`src/rtl/onfi_pkg.sv`:
```
// rtl/onfi_pkg.sv - ONFI opcodes and target state encoding shared with controller blocks
package onfi_pkg;

  localparam logic [7:0] CMD_RESET     = 8'hFF;
  localparam logic [7:0] CMD_READ      = 8'h00;
  localparam logic [7:0] CMD_READ_CONF = 8'h30;
  localparam logic [7:0] CMD_READ_ID   = 8'h90;
  localparam logic [7:0] CMD_STATUS    = 8'h70;

  typedef enum logic [2:0] {
    ST_IDLE,
    ST_READ_ADDR,
    ST_READ_CONF,
    ST_ID_ADDR,
    ST_BUSY
  } onfi_state_e;

endpackage

```
`src/rtl/onfi_latch_sampler.sv`:
```
// rtl/onfi_latch_sampler.sv - registers the ONFI bus and classifies WE# rising-edge latches
module onfi_latch_sampler (
  input  logic       clk,
  input  logic       rst,
  input  logic       cen_i,
  input  logic       cle_i,
  input  logic       ale_i,
  input  logic       wen_i,
  input  logic [7:0] dq_i,
  output logic       cmd_strobe_o,
  output logic       addr_strobe_o,
  output logic       conflict_o,
  output logic [7:0] byte_o
);

  logic       cen_q;
  logic       cle_q;
  logic       ale_q;
  logic       wen_q;
  logic [7:0] dq_q;
  logic       latch;

  always_ff @(posedge clk) begin
    if (rst) begin
      cen_q <= 1'b1;
      cle_q <= 1'b0;
      ale_q <= 1'b0;
      wen_q <= 1'b1;
      dq_q  <= 8'h00;
    end else begin
      cen_q <= cen_i;
      cle_q <= cle_i;
      ale_q <= ale_i;
      wen_q <= wen_i;
      dq_q  <= dq_i;
    end
  end

  // Byte and latch enables come from the copy taken while WE# was still low.
  assign latch         = ~wen_q & wen_i & ~cen_q;
  assign cmd_strobe_o  = latch &  cle_q & ~ale_q;
  assign addr_strobe_o = latch & ~cle_q &  ale_q;
  assign conflict_o    = latch &  cle_q &  ale_q;
  assign byte_o        = dq_q;

endmodule

```
`src/rtl/onfi_target_decoder.sv`:
```
// rtl/onfi_target_decoder.sv - ONFI async target: command/address decode and ready/busy
module onfi_target_decoder
  import onfi_pkg::*;
#(
  parameter int DQ_W        = 32,
  parameter int ADDR_CYCLES = 5,
  parameter int T_RST       = 100,
  parameter int T_R         = 50
) (
  input  logic                     clk,
  input  logic                     rst,
  input  logic                     onfi_cen,
  input  logic                     onfi_cle,
  input  logic                     onfi_ale,
  input  logic                     onfi_wen,
  input  logic [DQ_W-1:0]          onfi_dq_i,
  output logic                     onfi_rbn,
  output logic                     cmd_valid,
  output logic [7:0]               cmd_code,
  output logic [8*ADDR_CYCLES-1:0] addr,
  output logic                     addr_valid,
  output logic                     id_req,
  output logic                     err
);

  localparam int TMAX   = (T_RST > T_R) ? T_RST : T_R;
  localparam int CNT_W  = $clog2(TMAX + 1);
  localparam int ACNT_W = $clog2(ADDR_CYCLES + 1);

  onfi_state_e              state_q, state_d;
  logic [CNT_W-1:0]         busy_q, busy_d;
  logic [ACNT_W-1:0]        acnt_q, acnt_d;
  logic [8*ADDR_CYCLES-1:0] addr_q, addr_d;
  logic [7:0]               code_q, code_d;
  logic                     cmd_valid_q, cmd_valid_d;
  logic                     addr_valid_q, addr_valid_d;
  logic                     id_req_q, id_req_d;
  logic                     err_q, err_d;

  logic       cmd_strobe;
  logic       addr_strobe;
  logic       conflict;
  logic [7:0] bus_byte;
  logic       unused_dq_hi;

  assign unused_dq_hi = ^onfi_dq_i[DQ_W-1:8];

  onfi_latch_sampler u_sampler (
    .clk          (clk),
    .rst          (rst),
    .cen_i        (onfi_cen),
    .cle_i        (onfi_cle),
    .ale_i        (onfi_ale),
    .wen_i        (onfi_wen),
    .dq_i         (onfi_dq_i[7:0]),
    .cmd_strobe_o (cmd_strobe),
    .addr_strobe_o(addr_strobe),
    .conflict_o   (conflict),
    .byte_o       (bus_byte)
  );

  always_ff @(posedge clk) begin
    if (rst) begin
      state_q      <= ST_IDLE;
      busy_q       <= '0;
      acnt_q       <= '0;
      addr_q       <= '0;
      code_q       <= 8'h00;
      cmd_valid_q  <= 1'b0;
      addr_valid_q <= 1'b0;
      id_req_q     <= 1'b0;
      err_q        <= 1'b0;
    end else begin
      state_q      <= state_d;
      busy_q       <= busy_d;
      acnt_q       <= acnt_d;
      addr_q       <= addr_d;
      code_q       <= code_d;
      cmd_valid_q  <= cmd_valid_d;
      addr_valid_q <= addr_valid_d;
      id_req_q     <= id_req_d;
      err_q        <= err_d;
    end
  end

  always_comb begin
    state_d      = state_q;
    busy_d       = busy_q;
    acnt_d       = acnt_q;
    addr_d       = addr_q;
    code_d       = code_q;
    cmd_valid_d  = 1'b0;
    addr_valid_d = 1'b0;
    id_req_d     = 1'b0;
    err_d        = 1'b0;

    // Busy countdown runs regardless of bus traffic; a latched FFh overrides it below.
    if (state_q == ST_BUSY) begin
      if (busy_q <= CNT_W'(1)) begin
        state_d = ST_IDLE;
        busy_d  = '0;
      end else begin
        busy_d = busy_q - CNT_W'(1);
      end
    end

    if (conflict) begin
      err_d = 1'b1;
    end else if (cmd_strobe) begin
      cmd_valid_d = 1'b1;
      code_d      = bus_byte;
      if (bus_byte == CMD_RESET) begin
        state_d = ST_BUSY;
        busy_d  = CNT_W'(T_RST);
      end else begin
        case (state_q)
          ST_IDLE: begin
            if (bus_byte == CMD_READ) begin
              state_d = ST_READ_ADDR;
              acnt_d  = '0;
            end else if (bus_byte == CMD_READ_ID) begin
              state_d = ST_ID_ADDR;
            end else begin
              cmd_valid_d = 1'b0;
              code_d      = code_q;
              err_d       = 1'b1;
            end
          end
          ST_READ_CONF: begin
            if (bus_byte == CMD_READ_CONF) begin
              state_d = ST_BUSY;
              busy_d  = CNT_W'(T_R);
            end else begin
              cmd_valid_d = 1'b0;
              code_d      = code_q;
              err_d       = 1'b1;
              state_d     = ST_IDLE;
            end
          end
          ST_BUSY: begin
            if (bus_byte != CMD_STATUS) begin
              cmd_valid_d = 1'b0;
              code_d      = code_q;
              err_d       = 1'b1;
            end
          end
          default: begin
            cmd_valid_d = 1'b0;
            code_d      = code_q;
            err_d       = 1'b1;
            state_d     = ST_IDLE;
          end
        endcase
      end
    end else if (addr_strobe) begin
      case (state_q)
        ST_READ_ADDR: begin
          addr_d[{acnt_q, 3'b000} +: 8] = bus_byte;
          if (acnt_q == ACNT_W'(ADDR_CYCLES - 1)) begin
            addr_valid_d = 1'b1;
            state_d      = ST_READ_CONF;
          end else begin
            acnt_d = acnt_q + ACNT_W'(1);
          end
        end
        ST_ID_ADDR: begin
          addr_d[7:0] = bus_byte;
          id_req_d    = 1'b1;
          state_d     = ST_IDLE;
        end
        default: err_d = 1'b1;
      endcase
    end
  end

  assign onfi_rbn   = (state_q != ST_BUSY);
  assign cmd_valid  = cmd_valid_q;
  assign cmd_code   = code_q;
  assign addr       = addr_q;
  assign addr_valid = addr_valid_q;
  assign id_req     = id_req_q;
  assign err        = err_q;

endmodule

```
`config.mk`:
```
export PLATFORM = ihp-sg13g2
export DESIGN_NAME = onfi_target_decoder
export DESIGN_NICKNAME = d
export VERILOG_FILES = /design/src/rtl/onfi_pkg.sv /design/src/rtl/onfi_latch_sampler.sv /design/src/rtl/onfi_target_decoder.sv
export SDC_FILE = /design/constraint.sdc
export NUM_CORES = 1
export LEC_CHECK = 0
export BUFFER_PORTS_ARGS = -buffer_cell sg13g2_buf_2
export CAP_MARGIN = 20
export CORE_ASPECT_RATIO = 1.2
export CORE_UTILIZATION = 26
export DETAILED_ROUTE_END_ITERATION = 7
export GPL_TIMING_DRIVEN = 1
export MAX_ROUTING_LAYER = Metal4
export PLACE_DENSITY = 0.43
export RECOVER_POWER = 50
export SETUP_SLACK_MARGIN = 0.4
export SLEW_MARGIN = 25
export SYNTH_ARGS = -nofsm -noshare
export SYNTH_HDL_FRONTEND = slang
export SYNTH_SLANG_ARGS = --single-unit
```
`constraint.sdc`:
```
create_clock -name clk -period 3.4 [get_ports clk]
set_input_delay 0 -clock clk [delete_from_list [all_inputs] [get_ports clk]]
set_output_delay 0 -clock clk [all_outputs]
set_load 0.005 [all_outputs]
```
After elaboration in Yosys (flattened, before gate mapping)
Cells that the tools add are included.
Cells by class
  $add $sub $neg: 3
  $lt $le $gt $ge: 1
  eq/ne operators: 17
  shift-type cells: 2
  multiplexer cells: 52
  bitwise gates (word level): 15
  reduce and logical (&&, ||, !) cells: 14
Operator list (number)
  3-bit two-way mux: 17
  7-bit two-way mux: 7
  40-bit bitwise mux: 1
  8-bit two-way mux: 5
  8-bit by 8-bit variable shift with 40-bit output (first input constant): 1
  8-bit by 8-bit variable part select with 40-bit output: 1
  8-bit one-hot mux with 3 select lines: 1
  8-bit equality test (second input constant): 2
  1-bit two-way mux: 16
  8-bit one-hot mux with 2 select lines: 1
  3-bit inequality test (second input constant): 3
  3-bit one-hot mux with 3 select lines: 1
  8-bit by 6-bit equality test with 1-bit output (second input constant): 1
  8-bit logical NOT: 1
  8-bit by 7-bit inequality test with 1-bit output (second input constant): 1
  6-bit negator with 8-bit output: 1
  1-bit NOT: 8
  4-bit AND reduction: 2
  1-bit AND: 7
  7-bit by 1-bit less-or-equal comparator with 1-bit output (second input constant): 1
  7-bit AND reduction: 1
  7-bit by 1-bit subtractor with 7-bit output (second input constant): 1
  3-bit by 2-bit equality test with 1-bit output (second input constant): 2
  3-bit equality test (second input constant): 2
  other kinds (15): 20
Storage, ports and cells
  bits in registers: 77
  bits of input ports: 38
  output and inout bits: 53
  word-level logic and storage cells: 119

Depth between registers and ports, before layout
Gate-level depths: netlist of run 1.
  depth in word-level cells: 9
  depth in mapped cells: 7
  mapped depth without buffers: 5

Modules after synthesis
Synthesis of run 1 repeated with hierarchy kept, for this count alone.
Unflattened totals
  cells, all modules: 355
  area total of the unflattened synthesis: 6562.6 sq um
By module, submodules not included
  onfi_target_decoder: instances 1, cells each 323, area each 5780.6 sq um, seq. area each 3184.3 sq um
  onfi_latch_sampler: instances 1, cells each 32, area each 782.0 sq um, seq. area each 587.9 sq um

Least setup slack after synthesis of run 1
Ideal clock, no wire load.
  path type: reg-to-reg
  start point: reg u_sampler.dq_q[0], in the netlist u_sampler.byte_o[0]
  end point: reg code_q[1], in the netlist cmd_code[1]
  library setup time: 0.127 ns
  arrival: 0.966 ns
  data required time: 3.273 ns
  setup slack: 2.307 ns
  cell stages (with the launch flop): 7
  buffers on the path: 1
  clock period less this slack: 1.093 ns
  cells stage by stage: dfrbpq_1 -> nor4_2 -> nand4_1 -> o21ai_1 -> buf_2 -> nand3b_1 -> nand3_1
Between the ends
  cells in the longest elaborated chain, start to end: 4
  elaborated cells on any way between the ends: 13
  those cells by class: eq/ne: 7; mux: 3; reduce/logical: 3
RTL lines
  start: declaration: RTL line onfi_latch_sampler.sv:20  | logic [7:0] dq_q;
  start signal: assignment: RTL line onfi_latch_sampler.sv:35  | dq_q <= dq_i;
  8-bit logical NOT: RTL line onfi_target_decoder.sv:118  | if (bus_byte == CMD_READ) begin
  8-bit two-way mux: RTL line onfi_target_decoder.sv:118
  8-bit one-hot mux with 3 select lines: RTL line onfi_target_decoder.sv:116  | case (state_q)
  8-bit two-way mux: RTL line onfi_target_decoder.sv:112  | if (bus_byte == CMD_RESET) begin
  end signal: assignment: RTL line onfi_target_decoder.sv:78  | code_q <= code_d;
  end: declaration: RTL line onfi_target_decoder.sv:34  | logic [7:0] code_q, code_d;
Parallel ways exist; a longest one is shown, timed or not.
A chain may end at the register's enable or synchronous reset.

Worst setup path after layout of run 1
  start point: reg state_q[2]
  end point: reg addr_q[1], in the netlist addr[1]
Between the ends
  cells in the longest elaborated chain, start to end: 3
  elaborated cells on any way between the ends: 5
  those cells by class: eq/ne: 2; mux: 1; reduce/logical: 2
RTL lines
  start: declaration: RTL line onfi_target_decoder.sv:30  | onfi_state_e state_q, state_d;
  start signal: assignment: RTL line onfi_target_decoder.sv:74  | state_q <= state_d;
  3-bit by 1-bit equality test with 1-bit output / 3-bit by 2-bit equality test with 1-bit output (equally long branches): RTL line onfi_target_decoder.sv:156  | case (state_q)
  2-bit nonzero test (no line)
  4-bit AND reduction (no line)
  end signal: assignment: RTL line onfi_target_decoder.sv:77  | addr_q <= addr_d;
  end: declaration: RTL line onfi_target_decoder.sv:33  | logic [8*ADDR_CYCLES-1:0] addr_q, addr_d;
Parallel ways exist; a longest one is shown, timed or not.

==> flow_results.xml, run 1 <==
<?xml version="1.0" encoding="UTF-8"?>
<metrics>
  <group name="hold_path">
    <metric name="hold_path_class" unit="">in -&gt; reg</metric>
  </group>
  <group name="sta">
    <metric name="achievable-frequency" unit="MHz">524</metric>
    <metric name="grt_setup_unrepaired" unit="">no</metric>
    <metric name="fanout_violations" unit="">1</metric>
    <metric name="timing.final.setup_violations" unit="">0</metric>
    <metric name="final.setup_skew" unit="ns">0.0106</metric>
    <metric name="final.period_utilization" unit="%">56.2</metric>
    <metric name="final-max-slew-violation-count" unit="">0</metric>
    <metric name="worstMarginPinSlew" unit="ns">0.632</metric>
    <metric name="final.setup.tns" unit="ns">0</metric>
    <metric name="timing_hold_violations_final" unit="">0</metric>
    <metric name="setup_slack" unit="ns">1.49</metric>
    <metric name="finalWorstPathRequiredPeriod" unit="ns">1.91</metric>
    <metric name="slew_headroom" unit="%">74.8</metric>
  </group>
  <group name="synth">
    <metric name="synthTopCellsByArea" unit="">sg13g2_dfrbpq_1 56%, sg13g2_nand2_1 8.7%, sg13g2_a21oi_1 6.4%, sg13g2_nor2b_1 4.5%, sg13g2_mux2_1 2.4%</metric>
    <metric name="postSynthCellCount" unit="">393</metric>
    <metric name="synthDominantAreaCellType" unit="">sg13g2_dfrbpq_1</metric>
    <metric name="synthDistinctLibCells" unit="">32</metric>
    <metric name="post_synth_mux_area_share" unit="%">2.43</metric>
    <metric name="synth_xor_area_share" unit="%">0.216</metric>
    <metric name="synth-compound-area-share" unit="%">9.09</metric>
    <metric name="yosysSeqAreaShare" unit="%">56.2</metric>
    <metric name="synth.cell_area" unit="mm2">0.00671</metric>
    <metric name="synth_simple_gate_area_share" unit="%">27.8</metric>
    <metric name="syn_area_per_cell" unit="um2">17.1</metric>
    <metric name="synth_comb_area_leader" unit="">simple AND/OR/NAND/NOR gates</metric>
    <metric name="synth_top_area_share" unit="%">56.2</metric>
    <metric name="ys_ff_latch" unit="">77</metric>
    <metric name="synth-warning-count" unit="">1</metric>
  </group>
  <group name="detailed_routing">
    <metric name="drt_drc_violations_left" unit="">0</metric>
    <metric name="drt_pass1_iterations" unit="">4</metric>
    <metric name="drt_first_iter_violations" unit="">89</metric>
    <metric name="drtAntennaViolNets" unit="">0</metric>
    <metric name="finalWirelength" unit="um">13900</metric>
    <metric name="via_count" unit="">3018</metric>
    <metric name="detail_route.wl_per_cell" unit="um">24.7</metric>
    <metric name="via_to_cell_ratio" unit="">5.36</metric>
  </group>
  <group name="cts">
    <metric name="cts.reportedPaths.clkPinSlew" unit="ns">0.03</metric>
    <metric name="cts_made_buffers" unit="">17</metric>
    <metric name="clk_root_buffer_cell" unit="">sg13g2_buf_8</metric>
    <metric name="cts_hold_repair.buffers" unit="">13</metric>
    <metric name="cts.repair_timing.setup_buffer_count" unit="">0</metric>
    <metric name="cts_resized" unit="">0</metric>
    <metric name="clock_tree_from_tritoncts" unit="">built</metric>
    <metric name="clk-insertion-delay-late" unit="ns">0.30</metric>
    <metric name="cts.sinks" unit="">77</metric>
    <metric name="cts_htree_levels" unit="">4</metric>
    <metric name="cts_max_path_buffers" unit="">2</metric>
  </group>
  <group name="global_route">
    <metric name="first_global_vias" unit="">3302</metric>
    <metric name="gr-usage-all-layers" unit="%">7.16</metric>
    <metric name="gr-usage-metal2" unit="%">12.8</metric>
    <metric name="grt_first_pass_wirelength" unit="um">21800</metric>
    <metric name="grt.metal3_usage" unit="%">8.28</metric>
    <metric name="grt_start_max_net_pins" unit="">17</metric>
    <metric name="grt_overflow" unit="">0</metric>
    <metric name="antenna_found_initial" unit="">0</metric>
    <metric name="globalRoutemetal4Util" unit="%">0</metric>
    <metric name="grt_busiest_layer" unit="">Metal2</metric>
  </group>
  <group name="run">
    <metric name="cap_viol_max_count" unit="">0</metric>
  </group>
  <group name="setup_path">
    <metric name="crit_path_max_incr_delay" unit="ns">0.56</metric>
    <metric name="critical_path.endpoint_type" unit="">flop</metric>
    <metric name="r2r_setup_slack" unit="ns">1.49</metric>
    <metric name="crit_type" unit="">reg -&gt; reg</metric>
    <metric name="worst-path-max-fanout" unit="">8</metric>
    <metric name="cp_data_required_time" unit="ns">3.56</metric>
    <metric name="setup.worst_path.start_class" unit="">flop</metric>
    <metric name="slowest_stage" unit="">sg13g2_nand2b_1</metric>
    <metric name="worstPathBufferInverterCount" unit="">1</metric>
    <metric name="crit_chain" unit="">buf_1 &gt; nor4_1 &gt; nand2b_1 &gt; mux2_1 &gt; nor2b_1</metric>
    <metric name="critical-path-top-delay-family" unit="">simple AND/OR/NAND/NOR gates</metric>
    <metric name="cp_arrival" unit="ns">2.07</metric>
  </group>
  <group name="die">
    <metric name="fp-row-count" unit="">46</metric>
    <metric name="die_y" unit="um">211</metric>
    <metric name="top_level_ports" unit="">91</metric>
    <metric name="floorplan.initialDensity" unit="%">26.4</metric>
    <metric name="die_x" unit="um">182</metric>
    <metric name="n_tap_cell" unit="">0</metric>
    <metric name="fp.coreArea" unit="mm2">0.0254</metric>
    <metric name="die_area" unit="mm2">0.0383</metric>
  </group>
  <group name="finish">
    <metric name="nNetsFinal" unit="">600</metric>
    <metric name="postLayoutCoreUtil" unit="%">34.1</metric>
    <metric name="share_of_layout_cells_above_drive_strength_1" unit="%">6.57</metric>
    <metric name="fillers" unit="">1692</metric>
    <metric name="diodes" unit="">0</metric>
    <metric name="area.growth.synth_to_final" unit="%">29.1</metric>
  </group>
  <group name="run_status">
    <metric name="violations" unit="">fanout limit</metric>
    <metric name="run_status" unit="">complete, but fails checks</metric>
  </group>
  <group name="power">
    <metric name="p_leak" unit="nW">1080</metric>
    <metric name="power_dens_cells" unit="mW/mm2">266</metric>
    <metric name="peakVddDrop" unit="V">0.00213</metric>
    <metric name="power" unit="mW">2.30</metric>
  </group>
  <group name="place">
    <metric name="io_buffer_count" unit="">66</metric>
    <metric name="dpl_worst_slack" unit="ns">1.81</metric>
    <metric name="finalWeightedCongestion" unit="">0.620</metric>
    <metric name="detailed_place_hpwl" unit="um">10600</metric>
  </group>
</metrics>
[report_power, final]
group / switching [mW] / internal [mW] / total, mW
registers: 0.00782 / 1.23 / 1.24
logic: 0.0308 / 0.0221 / 0.0529
clock network: 0.302 / 0.706 / 1.01
total: 0.340 / 1.96 / 2.30
[layout make-up]
class	count	area (um2)	area share [%]
sequential	77	3770	43.5
multi-input combinational	279	2640	30.5
timing repair buffer	103	889	10.3
clock buffer	17	749	8.65
tie	77	559	6.45
inverter	7	38.1	0.440
clock inverter	3	16.3	0.189
[worst reg2reg max path: stages (launching register included)]
cell             delay, ns
sg13g2_dfrbpq_1       0.21
sg13g2_buf_1          0.13
sg13g2_nor4_1         0.55
sg13g2_nand2b_1       0.56
sg13g2_mux2_1         0.23
sg13g2_nor2b_1        0.10
[synth_stat cells, drive strengths merged]
master	n
buf	29
or2	3
nand4	7
inv	7
dfrbpq	77
nand2b	7
a221oi	2
and4	5
nor4	6
nor2b	33
nand2	81
a21oi	47
or4	2
nor2	12
nand3b	10
xnor2	1
tiehi	1
nor3	9
and3	2
mux2	9
nand3	17
or3	4
and2	6
o21ai	11
a22oi	5
[final timing paths]
path,to,depth (start not counted),start
setup reg to reg,addr[1],5,state_q[2]
hold reg to reg,addr[21],2,addr[21]
hold / removal,u_sampler.byte_o[7],3,onfi_dq_i[7]
setup / recovery,addr[1],5,state_q[2]
[cells in the final DEF (no fill, tap or decap), types with 3 or more instances in the layout]
master | netlist | layout
sg13g2_a21oi_1 | 47 | 47
sg13g2_a22oi_1 | 5 | 5
sg13g2_and2_1 | 6 | 6
sg13g2_and4_1 | 5 | 5
sg13g2_buf_1 | 17 | 77
sg13g2_buf_16 | 0 | 16
sg13g2_buf_2 | 11 | 13
sg13g2_dfrbpq_1 | 77 | 77
sg13g2_dlygate4sd3_1 | 0 | 13
sg13g2_inv_1 | 7 | 10
sg13g2_mux2_1 | 9 | 9
sg13g2_nand2_1 | 80 | 80
sg13g2_nand2b_1 | 4 | 4
sg13g2_nand2b_2 | 3 | 3
sg13g2_nand3_1 | 17 | 17
sg13g2_nand3b_1 | 10 | 10
sg13g2_nand4_1 | 7 | 7
sg13g2_nor2_1 | 11 | 12
sg13g2_nor2b_1 | 33 | 33
sg13g2_nor3_1 | 8 | 8
sg13g2_nor4_1 | 3 | 4
sg13g2_o21ai_1 | 11 | 11
sg13g2_or2_1 | 3 | 3
sg13g2_or3_1 | 4 | 4
sg13g2_tiehi | 1 | 77
[metal layers]
metal / routed length, um / vias to the layer above / share of wire, %
Metal1: - / 1657 / -
Metal2: 7650 / 1351 / 55
Metal3: 6160 / 10 / 44
Metal4: 75 / 0 / 0.54
Metal5: 0 / - / 0
[logic make-up (layout without fill, tap and decap cells)]
group | count (synthesis) | in the layout
buf+inv | 36 | 130
compound gates | 65 | 65
other cells | 1 | 77
simple gates | 204 | 204
xor+xnor | 1 | 1
flops | 77 | 77
mux | 9 | 9
[per-stage QoR]
step                      hold WS [ns]  instance area (um2)  instances
after floorplan                 0.0901                 7260        469
after global placement           0.154                 7790        530
final                            0.229                 8660        563
after CTS                        0.216                 8770        563
after global routing             0.215                 8660        563
after detailed placement         0.156                 7790        530
[flip-flops by register name, summed over array words and instances (netlist names)]
name              flops
cmd_code              8
u_sampler.cen_q       1
cmd_valid             1
err                   1
addr                 40
addr_valid            1
u_sampler.byte_o      8
state_q               3
u_sampler.cle_q       1
u_sampler.ale_q       1
busy_q                7
u_sampler.wen_q       1
id_req                1
acnt_q                3
Power figures use the tool's default switching activity.
==> inputs of run 2 (changes only) <==
==> constraint.sdc (replaced) <==
create_clock -name clk -period 1.8 [get_ports clk]
set_input_delay 0 -clock clk [delete_from_list [all_inputs] [get_ports clk]]
set_output_delay 0 -clock clk [all_outputs]
set_load 0.005 [all_outputs]
==> run 2 against run 1 <==
Effect of this change: the flow still finishes with violations (fanout limit); final area grew 2.1%; non-clock buffer count up 16; wire length about the same; clock-buffer cell count stayed put; first-iteration DRC count grew 55%; sequential share of layout area down 0.88 points; clock power is 89% higher; setup slack worse by 0.99 ns; die area unchanged; hold slack improved by 0.0054 ns; largest cell class unchanged.
==> flow_results.xml, run 2 (synthesis gave the netlist of run 1 again) <==
<?xml version="1.0" encoding="UTF-8"?>
<metrics>
  <group name="detailed_routing">
    <metric name="drtAntennaViolNets" unit="">0</metric>
    <metric name="drt_drc_violations_left" unit="">0</metric>
    <metric name="drt_first_iter_violations" unit="">138</metric>
    <metric name="detail_route.wl_per_cell" unit="um">24.0</metric>
    <metric name="via_to_cell_ratio" unit="">5.28</metric>
    <metric name="finalWirelength" unit="um">13900</metric>
    <metric name="via_count" unit="">3059</metric>
    <metric name="drt_pass1_iterations" unit="">4</metric>
  </group>
  <group name="sta">
    <metric name="slew_headroom" unit="%">83.3</metric>
    <metric name="timing_hold_violations_final" unit="">0</metric>
    <metric name="finalWorstPathRequiredPeriod" unit="ns">1.30</metric>
    <metric name="worstMarginPinSlew" unit="ns">0.419</metric>
    <metric name="final.setup.tns" unit="ns">0</metric>
    <metric name="final.setup_skew" unit="ns">0.0177</metric>
    <metric name="final.period_utilization" unit="%">72.2</metric>
    <metric name="fanout_violations" unit="">1</metric>
    <metric name="achievable-frequency" unit="MHz">770</metric>
    <metric name="grt_setup_unrepaired" unit="">no</metric>
    <metric name="final-max-slew-violation-count" unit="">0</metric>
    <metric name="timing.final.setup_violations" unit="">0</metric>
    <metric name="setup_slack" unit="ns">0.501</metric>
  </group>
  <group name="power">
    <metric name="p_seq_share" unit="%">53.7</metric>
    <metric name="power.switching_fraction" unit="%">14.9</metric>
    <metric name="switchingPower" unit="mW">0.647</metric>
    <metric name="proportion_of_power_drawn_by_the_clock_network" unit="%">43.8</metric>
    <metric name="fraction_of_power_consumed_by_combinational_cells" unit="%">2.4</metric>
    <metric name="power" unit="mW">4.35</metric>
    <metric name="p_leak" unit="nW">1070</metric>
    <metric name="cellInternalPower" unit="mW">3.70</metric>
    <metric name="power_dens_cells" unit="mW/mm2">492</metric>
    <metric name="peakVddDrop" unit="V">0.00916</metric>
  </group>
  <group name="global_route">
    <metric name="grt_overflow" unit="">0</metric>
    <metric name="grt_busiest_layer" unit="">Metal2</metric>
    <metric name="grt_start_max_net_pins" unit="">17</metric>
    <metric name="antenna_found_initial" unit="">0</metric>
    <metric name="gr-usage-metal2" unit="%">13.1</metric>
    <metric name="first_global_vias" unit="">3273</metric>
    <metric name="grt_first_pass_wirelength" unit="um">21600</metric>
    <metric name="grt.metal3_usage" unit="%">7.90</metric>
    <metric name="globalRoutemetal4Util" unit="%">0</metric>
    <metric name="gr-usage-all-layers" unit="%">7.07</metric>
  </group>
  <group name="setup_path">
    <metric name="worst-path-max-fanout" unit="">7</metric>
    <metric name="critical_path.endpoint_type" unit="">flop</metric>
    <metric name="cp_arrival" unit="ns">1.48</metric>
    <metric name="crit_start" unit="">u_sampler.byte_o[2]</metric>
    <metric name="setup.worst_path.start_class" unit="">flop</metric>
    <metric name="launch_instance_of_the_worst_register_to_register_path" unit="">u_sampler.byte_o[2]</metric>
    <metric name="crit_type" unit="">reg -&gt; reg</metric>
    <metric name="cp_data_required_time" unit="ns">1.98</metric>
  </group>
  <group name="cts">
    <metric name="clk-insertion-delay-late" unit="ns">0.30</metric>
    <metric name="clock_tree_from_tritoncts" unit="">built</metric>
    <metric name="cts_made_buffers" unit="">17</metric>
    <metric name="cts.sinks" unit="">77</metric>
    <metric name="clk_root_buffer_cell" unit="">sg13g2_buf_8</metric>
    <metric name="cts_htree_levels" unit="">4</metric>
    <metric name="cts_max_path_buffers" unit="">2</metric>
    <metric name="cts.reportedPaths.clkPinSlew" unit="ns">0.03</metric>
  </group>
  <group name="finish">
    <metric name="instances_no_fill" unit="">579</metric>
    <metric name="area_taken_by_multi_input_logic_gates" unit="mm2">0.00266</metric>
    <metric name="postLayoutCellArea" unit="mm2">0.00885</metric>
    <metric name="layout.cells.most_common_list" unit="">84 x sg13g2_buf_1, 80 x sg13g2_nand2_1, 77 x sg13g2_tiehi, 76 x sg13g2_dfrbpq_1, 47 x sg13g2_a21oi_1</metric>
    <metric name="layout.cells.most_common" unit="">sg13g2_buf_1</metric>
    <metric name="nNetsFinal" unit="">616</metric>
    <metric name="area.growth.synth_to_final" unit="%">31.9</metric>
    <metric name="area.sequential" unit="mm2">0.00377</metric>
    <metric name="fillers" unit="">1681</metric>
    <metric name="share_of_layout_cells_above_drive_strength_1" unit="%">8.81</metric>
    <metric name="diodes" unit="">0</metric>
    <metric name="largest_reg_flops" unit="">40</metric>
  </group>
  <group name="place">
    <metric name="dpl_worst_slack" unit="ns">0.324</metric>
    <metric name="io_buffer_count" unit="">66</metric>
    <metric name="placed_cell_area" unit="mm2">0.00785</metric>
    <metric name="number_of_placed_instances_with_taps_included" unit="">538</metric>
    <metric name="detailed_place_hpwl" unit="um">10600</metric>
    <metric name="finalWeightedCongestion" unit="">0.628</metric>
  </group>
  <group name="die">
    <metric name="die_y" unit="um">211</metric>
    <metric name="n_tap_cell" unit="">0</metric>
    <metric name="fp-row-count" unit="">46</metric>
    <metric name="die_x" unit="um">182</metric>
    <metric name="die_area" unit="mm2">0.0383</metric>
    <metric name="fp.coreArea" unit="mm2">0.0254</metric>
    <metric name="top_level_ports" unit="">91</metric>
    <metric name="floorplan.initialDensity" unit="%">26.4</metric>
  </group>
  <group name="hold_path">
    <metric name="hold_path_class" unit="">in -&gt; reg</metric>
    <metric name="hold_path_startpoint" unit="">onfi_cen</metric>
  </group>
  <group name="run_status">
    <metric name="violations" unit="">fanout limit</metric>
    <metric name="run_status" unit="">complete, but fails checks</metric>
  </group>
  <group name="run">
    <metric name="cap_viol_max_count" unit="">0</metric>
  </group>
</metrics>
run 2: cell count changes in the layout (fill, tap and decap cells not counted), moves of 2 or more:
cell           change
sg13g2_and4_1      -2
sg13g2_buf_4       +3
sg13g2_and4_2      +2
sg13g2_buf_1       +7
sg13g2_buf_2       +5
run 2: what timing repair did:
item / CTS / global route
hold buffers: 13 / 0
pin swaps: 1 / 5
hold endpoints to repair: 13 / 0
setup buffers: 2 / 6
gates resized for setup: 1 / 8
endpoints found under the setup margin: 24 / 47
run 2: power by group through the flow:
| stage | sequential [mW] | combinational [mW] | clock, mW |
|---|---|---|---|
| floorplan | 2.35 | 0.0575 | 0 |
| global placement | 2.36 | 0.0871 | 0 |
| detailed placement | 2.36 | 0.0868 | 0 |
| CTS | 2.34 | 0.104 | 1.96 |
| global route | 2.34 | 0.120 | 2.02 |
| finish | 2.34 | 0.106 | 1.91 |
run 2: layout make-up:
| class | instances | share of cell area [%] |
|---|---|---|
| flip-flops and latches | 77 | 42.7 |
| multi-input cells | 279 | 30.0 |
| repair buffers | 119 | 11.9 |
| clock buffers | 17 | 8.47 |
| tie cells | 77 | 6.32 |
| inverters | 7 | 0.431 |
| clock inverters | 3 | 0.185 |
run 2: worst max-delay path, stage by stage (launching register included):
cell	delay, ns
sg13g2_dfrbpq_1	0.28
sg13g2_nor4_2	0.22
sg13g2_nand4_1	0.17
sg13g2_o21ai_1	0.11
sg13g2_buf_2	0.13
sg13g2_buf_1	0.12
sg13g2_nand3b_1	0.09
sg13g2_nand3_1	0.07
run 2: per-layer routing:
metal	wire length, um	vias up
Metal1	-	1691
Metal2	7630	1341
Metal3	6120	27
Metal4	148	0
Metal5	0	-
run 2: final timing paths:
kind	depth (start not counted)	endpoint	slack (ns)
setup / recovery	7	cmd_code[1]	0.50
hold / removal	3	u_sampler.cen_q	0.23
setup reg to reg	7	cmd_code[1]	0.50
hold reg to reg	2	addr[27]	0.29
run 2: metrics by stage:
| step | utilization [%] | hold slack, ns |
|---|---|---|
| 6_report | 34.9 | 0.235 |
| 5_1_grt | 34.9 | 0.204 |
| 4_1_cts | 34.9 | 0.217 |
| 3_5_place_dp | 30.9 | 0.156 |
| 3_3_place_gp | 30.9 | 0.154 |
| 2_1_floorplan | - | 0.0901 |
==> inputs of run 3 (changes only) <==
--- a/config.mk
+++ b/config.mk
@@ -5,6 +5,7 @@
 export SDC_FILE = /design/constraint.sdc
 export NUM_CORES = 1
 export LEC_CHECK = 0
+export ABC_AREA = 1
 export BUFFER_PORTS_ARGS = -buffer_cell sg13g2_buf_2
 export CAP_MARGIN = 20
 export CORE_ASPECT_RATIO = 1.2
@@ -12,7 +13,7 @@
 export DETAILED_ROUTE_END_ITERATION = 7
 export GPL_TIMING_DRIVEN = 1
 export MAX_ROUTING_LAYER = Metal4
-export PLACE_DENSITY = 0.43
+export PLACE_DENSITY = 0.44
 export RECOVER_POWER = 50
 export SETUP_SLACK_MARGIN = 0.4
 export SLEW_MARGIN = 25
==> constraint.sdc (replaced) <==
create_clock -name clk -period 1.4 [get_ports clk]
set_input_delay 0 -clock clk [delete_from_list [all_inputs] [get_ports clk]]
set_output_delay 0 -clock clk [all_outputs]
set_load 0.005 [all_outputs]
==> run 3 against run 2 <==
Effect of this change: the flow still finishes with violations (fanout limit); critical endpoint is now state_q[0]; wire length rose by 2.7%; first-iteration DRC count fell by 23%; setup slack got worse by 0.36 ns; final cell count rose by 15%; fmax rose by 3.2%; sequential share of layout area fell by 3.7 points.
==> flow_results.xml, run 3 <==
<?xml version="1.0" encoding="UTF-8"?>
<metrics>
  <group name="synth">
    <metric name="ys_ff_latch" unit="">77</metric>
    <metric name="syn_area_per_cell" unit="um2">16.3</metric>
    <metric name="synth.cell_area" unit="mm2">0.00648</metric>
    <metric name="synth-warning-count" unit="">1</metric>
    <metric name="synthDominantAreaCellType" unit="">sg13g2_dfrbpq_1</metric>
    <metric name="yosys.cell_count.top_type" unit="">sg13g2_dfrbpq_1</metric>
    <metric name="postSynthCellCount" unit="">397</metric>
    <metric name="synth_top_area_share" unit="%">58.2</metric>
    <metric name="netlist_top_cells_count" unit="">77 x sg13g2_dfrbpq_1, 45 x sg13g2_inv_1, 42 x sg13g2_nor2_1, 41 x sg13g2_a21oi_1, 39 x sg13g2_o21ai_1</metric>
    <metric name="yosysSeqAreaShare" unit="%">58.2</metric>
    <metric name="synthTopCellsByArea" unit="">sg13g2_dfrbpq_1 58%, sg13g2_a21oi_1 5.7%, sg13g2_o21ai_1 5.5%, sg13g2_nor2_1 4.7%, sg13g2_nand2_1 3.9%</metric>
    <metric name="synthFlopType" unit="">sg13g2_dfrbpq_1</metric>
    <metric name="synthDistinctLibCells" unit="">26</metric>
  </group>
  <group name="setup_path">
    <metric name="slowest_stage" unit="">sg13g2_dfrbpq_2</metric>
    <metric name="cp_arrival" unit="ns">1.42</metric>
    <metric name="worstPathBufferInverterCount" unit="">8</metric>
    <metric name="critical-path-top-delay-family" unit="">buffers and inverters</metric>
    <metric name="worst-path-max-fanout" unit="">4</metric>
    <metric name="worst_path_most_repeated_cell" unit="">sg13g2_buf_1</metric>
    <metric name="cp_data_required_time" unit="ns">1.56</metric>
    <metric name="crit_chain" unit="">inv_4 &gt; nand2_2 &gt; nor2_2 &gt; buf_1 &gt; buf_2 &gt; buf_2 &gt; buf_1 &gt; buf_2 &gt; buf_1 &gt; buf_1 &gt; o21ai_1 &gt; nand2_1 &gt; a22oi_1 &gt; nor2_1</metric>
    <metric name="timing.rr.end" unit="">state_q[0]</metric>
    <metric name="reg2regPathDepth" unit="">14</metric>
    <metric name="r2r_setup_slack" unit="ns">0.14</metric>
    <metric name="crit_type" unit="">reg -&gt; reg</metric>
    <metric name="crit_path_max_incr_delay" unit="ns">0.21</metric>
    <metric name="setup.worst_path.start_class" unit="">flop</metric>
    <metric name="launch_instance_of_the_worst_register_to_register_path" unit="">u_sampler.byte_o[2]</metric>
    <metric name="critical_path.endpoint_type" unit="">flop</metric>
  </group>
  <group name="finish">
    <metric name="layout.cells.most_common_list" unit="">126 x sg13g2_buf_1, 77 x sg13g2_tiehi, 66 x sg13g2_dfrbpq_1, 43 x sg13g2_inv_1, 39 x sg13g2_o21ai_1</metric>
    <metric name="diodes" unit="">0</metric>
    <metric name="layout.cells.most_common" unit="">sg13g2_buf_1</metric>
    <metric name="largest_reg_flops" unit="">40</metric>
    <metric name="area.growth.synth_to_final" unit="%">50.3</metric>
    <metric name="postLayoutCellArea" unit="mm2">0.00973</metric>
    <metric name="nNetsFinal" unit="">690</metric>
    <metric name="postLayoutCoreUtil" unit="%">39.9</metric>
    <metric name="share_of_layout_cells_above_drive_strength_1" unit="%">23.5</metric>
  </group>
  <group name="sta">
    <metric name="setup_slack" unit="ns">0.141</metric>
    <metric name="timing.final.setup_violations" unit="">0</metric>
    <metric name="final-max-slew-violation-count" unit="">0</metric>
    <metric name="slew_headroom" unit="%">91.1</metric>
    <metric name="grt_setup_unrepaired" unit="">yes</metric>
    <metric name="finalWorstPathRequiredPeriod" unit="ns">1.26</metric>
    <metric name="timing_hold_violations_final" unit="">0</metric>
    <metric name="worstMarginPinSlew" unit="ns">0.223</metric>
    <metric name="final.setup_skew" unit="ns">0.00687</metric>
    <metric name="final.period_utilization" unit="%">89.9</metric>
    <metric name="final.setup.tns" unit="ns">0</metric>
    <metric name="achievable-frequency" unit="MHz">795</metric>
    <metric name="fanout_violations" unit="">1</metric>
  </group>
  <group name="die">
    <metric name="n_tap_cell" unit="">0</metric>
    <metric name="die_area" unit="mm2">0.0372</metric>
    <metric name="top_level_ports" unit="">91</metric>
    <metric name="fp.coreArea" unit="mm2">0.0244</metric>
    <metric name="die_y" unit="um">208</metric>
    <metric name="die_x" unit="um">179</metric>
    <metric name="floorplan.initialDensity" unit="%">26.5</metric>
    <metric name="fp-row-count" unit="">45</metric>
  </group>
  <group name="power">
    <metric name="p_leak" unit="nW">961</metric>
    <metric name="power" unit="mW">5.76</metric>
    <metric name="switchingPower" unit="mW">0.872</metric>
    <metric name="peakVddDrop" unit="V">0.0300</metric>
    <metric name="proportion_of_power_drawn_by_the_clock_network" unit="%">44.5</metric>
    <metric name="fraction_of_power_consumed_by_combinational_cells" unit="%">3.2</metric>
    <metric name="p_seq_share" unit="%">52.3</metric>
    <metric name="cellInternalPower" unit="mW">4.88</metric>
    <metric name="power.switching_fraction" unit="%">15.2</metric>
    <metric name="power_dens_cells" unit="mW/mm2">591</metric>
  </group>
  <group name="hold_path">
    <metric name="hold_path_startpoint" unit="">onfi_wen</metric>
    <metric name="whs_endpoint" unit="">err</metric>
    <metric name="hold_path_class" unit="">in -&gt; reg</metric>
    <metric name="min_path_cells" unit="">7</metric>
  </group>
  <group name="place">
    <metric name="placed_cell_area" unit="mm2">0.00779</metric>
    <metric name="detailed_place_hpwl" unit="um">10500</metric>
    <metric name="io_buffer_count" unit="">66</metric>
    <metric name="dpl_worst_slack" unit="ns">0.0750</metric>
    <metric name="finalWeightedCongestion" unit="">0.594</metric>
  </group>
  <group name="global_route">
    <metric name="grt_overflow" unit="">0</metric>
    <metric name="grt_first_pass_wirelength" unit="um">22100</metric>
    <metric name="first_global_vias" unit="">3517</metric>
    <metric name="gr-usage-all-layers" unit="%">7.30</metric>
    <metric name="grt_start_max_net_pins" unit="">17</metric>
    <metric name="antenna_found_initial" unit="">0</metric>
  </group>
  <group name="detailed_routing">
    <metric name="drt_drc_violations_left" unit="">0</metric>
    <metric name="detail_route.wl_per_cell" unit="um">21.5</metric>
    <metric name="via_count" unit="">3260</metric>
    <metric name="finalWirelength" unit="um">14300</metric>
    <metric name="drt_pass1_iterations" unit="">4</metric>
    <metric name="via_to_cell_ratio" unit="">4.90</metric>
    <metric name="drtAntennaViolNets" unit="">0</metric>
    <metric name="drt_first_iter_violations" unit="">106</metric>
  </group>
  <group name="cts">
    <metric name="clock_tree_from_tritoncts" unit="">built</metric>
    <metric name="cts_max_path_buffers" unit="">2</metric>
    <metric name="cts_made_buffers" unit="">17</metric>
    <metric name="clk-insertion-delay-late" unit="ns">0.29</metric>
    <metric name="clk_root_buffer_cell" unit="">sg13g2_buf_8</metric>
    <metric name="cts.sinks" unit="">77</metric>
    <metric name="cts_htree_levels" unit="">4</metric>
    <metric name="cts.reportedPaths.clkPinSlew" unit="ns">0.03</metric>
  </group>
  <group name="run">
    <metric name="cap_viol_max_count" unit="">0</metric>
  </group>
  <group name="run_status">
    <metric name="violations" unit="">fanout limit</metric>
    <metric name="run_status" unit="">complete, but fails checks</metric>
  </group>
</metrics>
## run 3: routing by layer
metal   global-route usage [%]  wire (um)
Metal2                    13.2       8010
Metal3                    8.37       6100
Metal4                       0        171
Metal5                       -          0
## run 3: kinds of logic (layout without fill, tap and decap cells)
| logic type | after synthesis | in the layout | share of synthesized area [%] |
|---|---|---|---|
| flops | 77 | 77 | 58.2 |
| simple gates | 168 | 168 | 22.6 |
| other cells | 1 | 77 | 0.112 |
| buf+inv | 68 | 260 | 7.25 |
| compound gates | 83 | 83 | 11.8 |
## run 3: power groups by stage
stage	Clock [mW]	Sequential, mW	Combinational [mW]
2_1_floorplan	0	3.04	0.0787
3_3_place_gp	0	3.04	0.122
3_5_place_dp	0	3.04	0.122
4_1_cts	2.63	3.01	0.167
5_1_grt	2.72	3.01	0.206
6_report	2.56	3.01	0.182
## run 3: final cells by class
| class | count | area (um2) |
|---|---|---|
| Fill cell | 1627 | 14700 |
| Clock buffer | 29 | 836 |
| Tie cell | 77 | 559 |
| Timing Repair Buffer | 174 | 1710 |
| Clock inverter | 3 | 16.3 |
| Inverter | 54 | 377 |
| Sequential cell | 77 | 3790 |
| Multi-Input combinational cell | 251 | 2440 |
## run 3: worst max-delay path by stage
stage | startpoint | to | slack (ns) | cells after the start
3_3_place_gp | u_sampler.byte_o[2] | cmd_code[7] | 0.09 | 11
4_1_cts | u_sampler.byte_o[1] | cmd_code[6] | 0.20 | 11
3_5_place_dp | u_sampler.byte_o[5] | cmd_code[5] | 0.08 | 11
5_1_grt | u_sampler.byte_o[2] | state_q[0] | 0.04 | 14
2_1_floorplan | u_sampler.byte_o[2] | cmd_code[0] | 0.31 | 10
6_report | u_sampler.byte_o[2] | state_q[0] | 0.14 | 14
## run 3: timing repair
item	CTS	global route
endpoints found under the setup margin	65	66
hold buffers	13	0
pin swaps	18	18
setup buffers	39	23
gates resized for setup	67	38
hold endpoints to repair	15	0
## run 3: worst min-delay path: stages
cell and delay, ns:
sg13g2_buf_2 0.06, sg13g2_inv_1 0.05, sg13g2_nor3_2 0.04, sg13g2_and2_1 0.08
sg13g2_buf_1 0.07, sg13g2_nand2b_1 0.05, sg13g2_a21oi_2 0.06
## run 3: stage by stage
stage / hold WS (ns) / cells
finish: 0.154 / 665
CTS: 0.0989 / 642
detailed placement: 0.155 / 558
global route: 0.165 / 665
floorplan: 0.0901 / 473
global placement: 0.155 / 558
